$ cat config.mk
export PLATFORM = asap7
export DESIGN_NAME = shift_sequencer
export DESIGN_NICKNAME = d
export VERILOG_FILES = /design/src/rtl/shift_pkg.sv /design/src/rtl/shift_step.sv /design/src/rtl/shift_sequencer.sv
export SDC_FILE = /design/constraint.sdc
export NUM_CORES = 1
export LEC_CHECK = 0
export ABC_AREA = 1
export ABC_CLOCK_PERIOD_IN_PS = 560
export BUFFER_PORTS_ARGS = -buffer_cell BUFx2_ASAP7_75t_R
export CAP_MARGIN = 5
export CORE_UTILIZATION = 60
export CORNER = WC
export DETAILED_ROUTE_END_ITERATION = 8
export GPL_TIMING_DRIVEN = 1
export PLACE_DENSITY = 0.93
export SLEW_MARGIN = 20
export SYNTH_ARGS = -nofsm -noshare
export SYNTH_HDL_FRONTEND = slang
export SYNTH_SLANG_ARGS = --single-unit
$ cat constraint.sdc
# times in ps, capacitances in fF
create_clock -name clk -period 560 [get_ports clk]
set_input_delay 84 -clock clk [delete_from_list [all_inputs] [get_ports clk]]
set_output_delay 84 -clock clk [all_outputs]
set_load 10 [all_outputs]
$ cat src/rtl/shift_pkg.sv
// Shared constants, state encoding and direction codes for the multi-cycle
// shift sequencer and its single-step shifter.
package shift_pkg;

  localparam int WIDTH    = 32;
  localparam int SHAMT_W  = 5;
  localparam int STEP_MAX = 7;

  typedef enum logic [1:0] {
    IDLE  = 2'd0,
    SHIFT = 2'd1,
    DONE  = 2'd2
  } state_t;

  localparam logic DIR_LEFT  = 1'b0;
  localparam logic DIR_RIGHT = 1'b1;

endpackage

$ cat src/rtl/shift_step.sv
// Combinational single-step shifter: moves data by 0..7 bit positions,
// left or right, filling vacated bits with zero.
module shift_step
  import shift_pkg::*;
#(
  parameter int WIDTH = shift_pkg::WIDTH
) (
  input  logic [WIDTH-1:0] data,
  input  logic [2:0]       step,
  input  logic             dir,
  output logic [WIDTH-1:0] result
);

  always_comb begin
    if (dir == DIR_RIGHT) result = data >> step;
    else                  result = data << step;
  end

endmodule

$ cat src/rtl/shift_sequencer.sv
// Iterative logical shifter: accepts one request in IDLE, walks the shift
// amount down by at most STEP_MAX per cycle, then holds the result in DONE.
module shift_sequencer
  import shift_pkg::*;
#(
  parameter int WIDTH    = shift_pkg::WIDTH,
  parameter int STEP_MAX = shift_pkg::STEP_MAX
) (
  input  logic             clk,
  input  logic             rst_n,
  input  logic             in_valid,
  output logic             in_ready,
  input  logic [WIDTH-1:0] in_data,
  input  logic [4:0]       in_shamt,
  input  logic             in_dir,
  output logic             out_valid,
  input  logic             out_ready,
  output logic [WIDTH-1:0] out_data,
  output logic             busy
);

  state_t               state;
  state_t               state_nxt;
  logic [WIDTH-1:0]     acc;
  logic [SHAMT_W-1:0]   rem;
  logic                 dir;
  logic [2:0]           step;
  logic                 last_step;
  logic [WIDTH-1:0]     shifted;

  // Step is clamped to STEP_MAX; the final step consumes whatever remains.
  always_comb begin
    last_step = (rem <= SHAMT_W'(STEP_MAX));
    step      = last_step ? rem[2:0] : 3'(STEP_MAX);
  end

  shift_step #(
    .WIDTH (WIDTH)
  ) u_step (
    .data   (acc),
    .step   (step),
    .dir    (dir),
    .result (shifted)
  );

  always_ff @(posedge clk or negedge rst_n) begin
    if (!rst_n) begin
      state <= IDLE;
      acc   <= '0;
      rem   <= '0;
      dir   <= DIR_LEFT;
    end else begin
      state <= state_nxt;
      case (state)
        IDLE: begin
          if (in_valid) begin
            acc <= in_data;
            rem <= in_shamt;
            dir <= in_dir;
          end
        end
        SHIFT: begin
          acc <= shifted;
          rem <= rem - SHAMT_W'(step);
        end
        default: ;
      endcase
    end
  end

  always_comb begin
    state_nxt = state;
    case (state)
      IDLE:    if (in_valid) state_nxt = (in_shamt != '0) ? SHIFT : DONE;
      SHIFT:   if (last_step) state_nxt = DONE;
      DONE:    if (out_ready) state_nxt = IDLE;
      default: state_nxt = IDLE;
    endcase
  end

  // acc only moves in IDLE-accept and SHIFT, so out_data is frozen in DONE.
  always_comb begin
    in_ready  = (state == IDLE);
    busy      = (state != IDLE);
    out_valid = (state == DONE);
    out_data  = acc;
  end

endmodule
==> impl_metrics.py <==
metrics = {
    "sta": {
        "fin_skew_ps": 5.70,
        "fmax_mhz": 1870,
        "drv_slew": 0,
        "setup_viol": 0,
        "hold_viol_final": 0,
        "fin_tns_setup_ps": 0,
        "min_period_over_period_pct": 95.3,
        "rsz0062_at_grt": "false",
        "fin_crit_ps": 534,
        "worst_slew_pin_slew_ps": 216,
        "max_slew_margin_pct": 32.4,
        "whs_ps": 21.6,
    },
    "final_layout": {
        "nNetsFinal": 803,
        "n_antenna_cell": 0,
        "drive_above_1_share_pct": 18.5,
        "final_cell_mix": "AOI21x1 (179), OAI21x1 (116), BUFx2 (89), NOR2x1 (52), NOR3x1 (49)",
        "final_area_um2": 89.7,
        "syn2layout_area_growth_pct": 13.2,
        "layout_commonest_cell": "AOI21x1",
    },
    "route": {
        "wirelength_mm": 2.03,
        "first_iter_violations": 116,
        "drtPass1Iterations": 4,
        "routedWlPerCell_um": 2.40,
        "vias": 6744,
        "drc": 0,
        "postRouteAntennaNets": 0,
        "vias_per_cell": 7.97,
    },
    "worst_hold_path": {
        "hold_class": "in -> reg",
    },
    "setup_path": {
        "start_kind": "flop",
        "crit_fanout": 11,
        "endpoint_kind": "flop",
        "critPathRequiredTime_ps": 617,
        "arrival_ps": 590,
        "path_class": "reg -> reg",
    },
    "synthesis": {
        "syn-cell-area_um2": 79.3,
        "syn_area_per_cell_um2": 0.120,
        "synthCells": 658,
        "synth_area_leader_cell": "AOI21x1",
        "ys_seq_area_share_pct": 19.1,
        "synth-main-ff-cell": "DFFASRHQNx1",
        "synth_comb_area_leader": "compound AO/OA/AOI/OAI gates",
        "async_flop_share_pct": 100,
        "synth_cell_types": 27,
        "synth_fa_ha_area_share_pct": 0,
        "synth.top_cell.area_share_pct": 26.3,
        "synth.area.top_cells": "AOI21x1 (26%), DFFASRHQNx1 (19%), OAI21x1 (17%)",
        "synth_compound_area_share_pct": 49.7,
        "yosys.area_share.xor_xnor_pct": 0,
        "ys_warn_count": 1,
        "yosys.area_share.simple_pct": 23.6,
        "ys_ff_latch": 40,
    },
    "clock_network": {
        "cts_tree": "done",
        "numCtsBuffers": 5,
        "root_buffer": "BUFx4",
        "cts_setup_buffers": 0,
        "cts_sinks": 40,
        "cts.clk_slew.worst_paths_ps": 40,
        "clock_latency_ps": 88,
        "cts_buffer_depth": 2,
        "h-tree-depth": 2,
    },
    "floorplan": {
        "die_h_um": 13.5,
        "fp.coreArea_um2": 130,
        "die_w_um": 13.5,
        "ios": 77,
        "rows": 42,
        "initial_core_util_pct": 61.1,
        "dieArea_um2": 182,
    },
    "placement": {
        "placement.cell_area_um2": 87.8,
        "dpl.hpwl_mm": 1.52,
        "port_buffers": 76,
        "globalplace.congestion": 0.570,
    },
    "global_route": {
        "grt_max_degree": 62,
        "grt_remaining_overflow": 0,
        "grt_pass1_vias": 6279,
        "grt_pass1_wl_mm": 3.21,
        "grt_usage_pct": 13.9,
    },
    "pwr": {
        "leakage_nw": 837,
        "power_w": 0.00116,
        "p_per_area_mw_per_mm2": 12900,
        "ir_worst_vdd_v": 0.00418,
    },
    "outcome": {
        "status": "finished clean",
    },
    "run": {
        "cap_violations": 0,
    },
}
==> final cells by class <==
| class | count | area [um^2] |
|---|---|---|
| fillers | 624 | 40.1 |
| inverters | 54 | 2.52 |
| clock inverters | 1 | 0.0729 |
| well taps | 84 | 2.45 |
| clock buffers | 7 | 0.787 |
| multi-input cells | 516 | 58.1 |
| flip-flops and latches | 40 | 15.2 |
| tie cells | 40 | 1.75 |
| repair buffers | 104 | 8.86 |
==> synth_stat cells, types with 2 or more instances <==
cell type / instances
AND2x2: 11
AND3x1: 4
AO21x1: 36
AOI21x1: 179
AOI22x1: 3
BUFx2: 44
BUFx3: 2
DFFASRHQNx1: 40
INVx1: 49
INVx2: 5
NAND2x1: 46
NOR2x1: 52
NOR3x1: 49
OA21x2: 7
OAI21x1: 116
OAI22x1: 3
OR3x1: 2
==> flip-flops by register name, indices dropped and copies added, names as in the netlist <==
| name | count |
|---|---|
| dir | 1 |
| out_data | 32 |
| rem | 5 |
| state | 2 |
==> critical path, stage by stage (launching register included) <==
cell,delay (ps)
DFFASRHQNx1,107
INVx2,33
NAND2x1,37
NOR2x1,39
AND2x2,68
INVx3,46
BUFx10,56
BUFx6f,38
AOI21x1,26
NOR3x1,24
AOI21x1,23
==> through the flow <==
step | util [%] | instances | setup WS (ps)
finish | 69.1 | 846 | 26.2
global route | 69.1 | 846 | 12.3
CTS | 68.3 | 842 | 16.0
detailed placement | 67.7 | 834 | 39.7
global placement | 67.7 | 834 | 45.9
floorplan | - | 697 | 69.6
==> final timing paths <==
check / slack, ps / startpoint / cells after the start / end
worst min-delay path: 22 / in_dir / 2 / dir
max in group asynchronous: 380 / rst_n / 2 / out_data[21]
worst min register to register: 102 / rem[2] / 2 / rem[2]
worst max-delay path: 26 / state[0] / 10 / out_data[6]
worst max register to register: 26 / state[0] / 10 / out_data[6]
min in group asynchronous: 32 / rst_n / 1 / out_data[11]
==> kinds of logic after synthesis <==
logic type | Yosys count
AND/OR/NAND/NOR | 170
AO/OA/AOI/OAI | 346
other | 1
buffers and inverters | 101
flip-flops | 40
==> metal layers <==
layer,up-vias,wire [um],global-route usage (%)
M5,0,68,3.37
M6,0,0,0
M2,3636,623,30.7
M7,-,0,0
M1,2452,-,-
M3,592,1070,30.0
M4,64,271,3.00
==> power by group <==
group	switching (W)	internal [W]
clock	0.0000257	0.0000205
combinational	0.000668	0.000274
sequential	0.0000482	0.000122
total	0.000742	0.000416
==> what timing repair did <==
action,CTS,global route
endpoints found under the setup margin,0,1
gates resized for setup,0,2
hold buffers,0,0
Note: power is estimated with default switching activity, not from simulation.
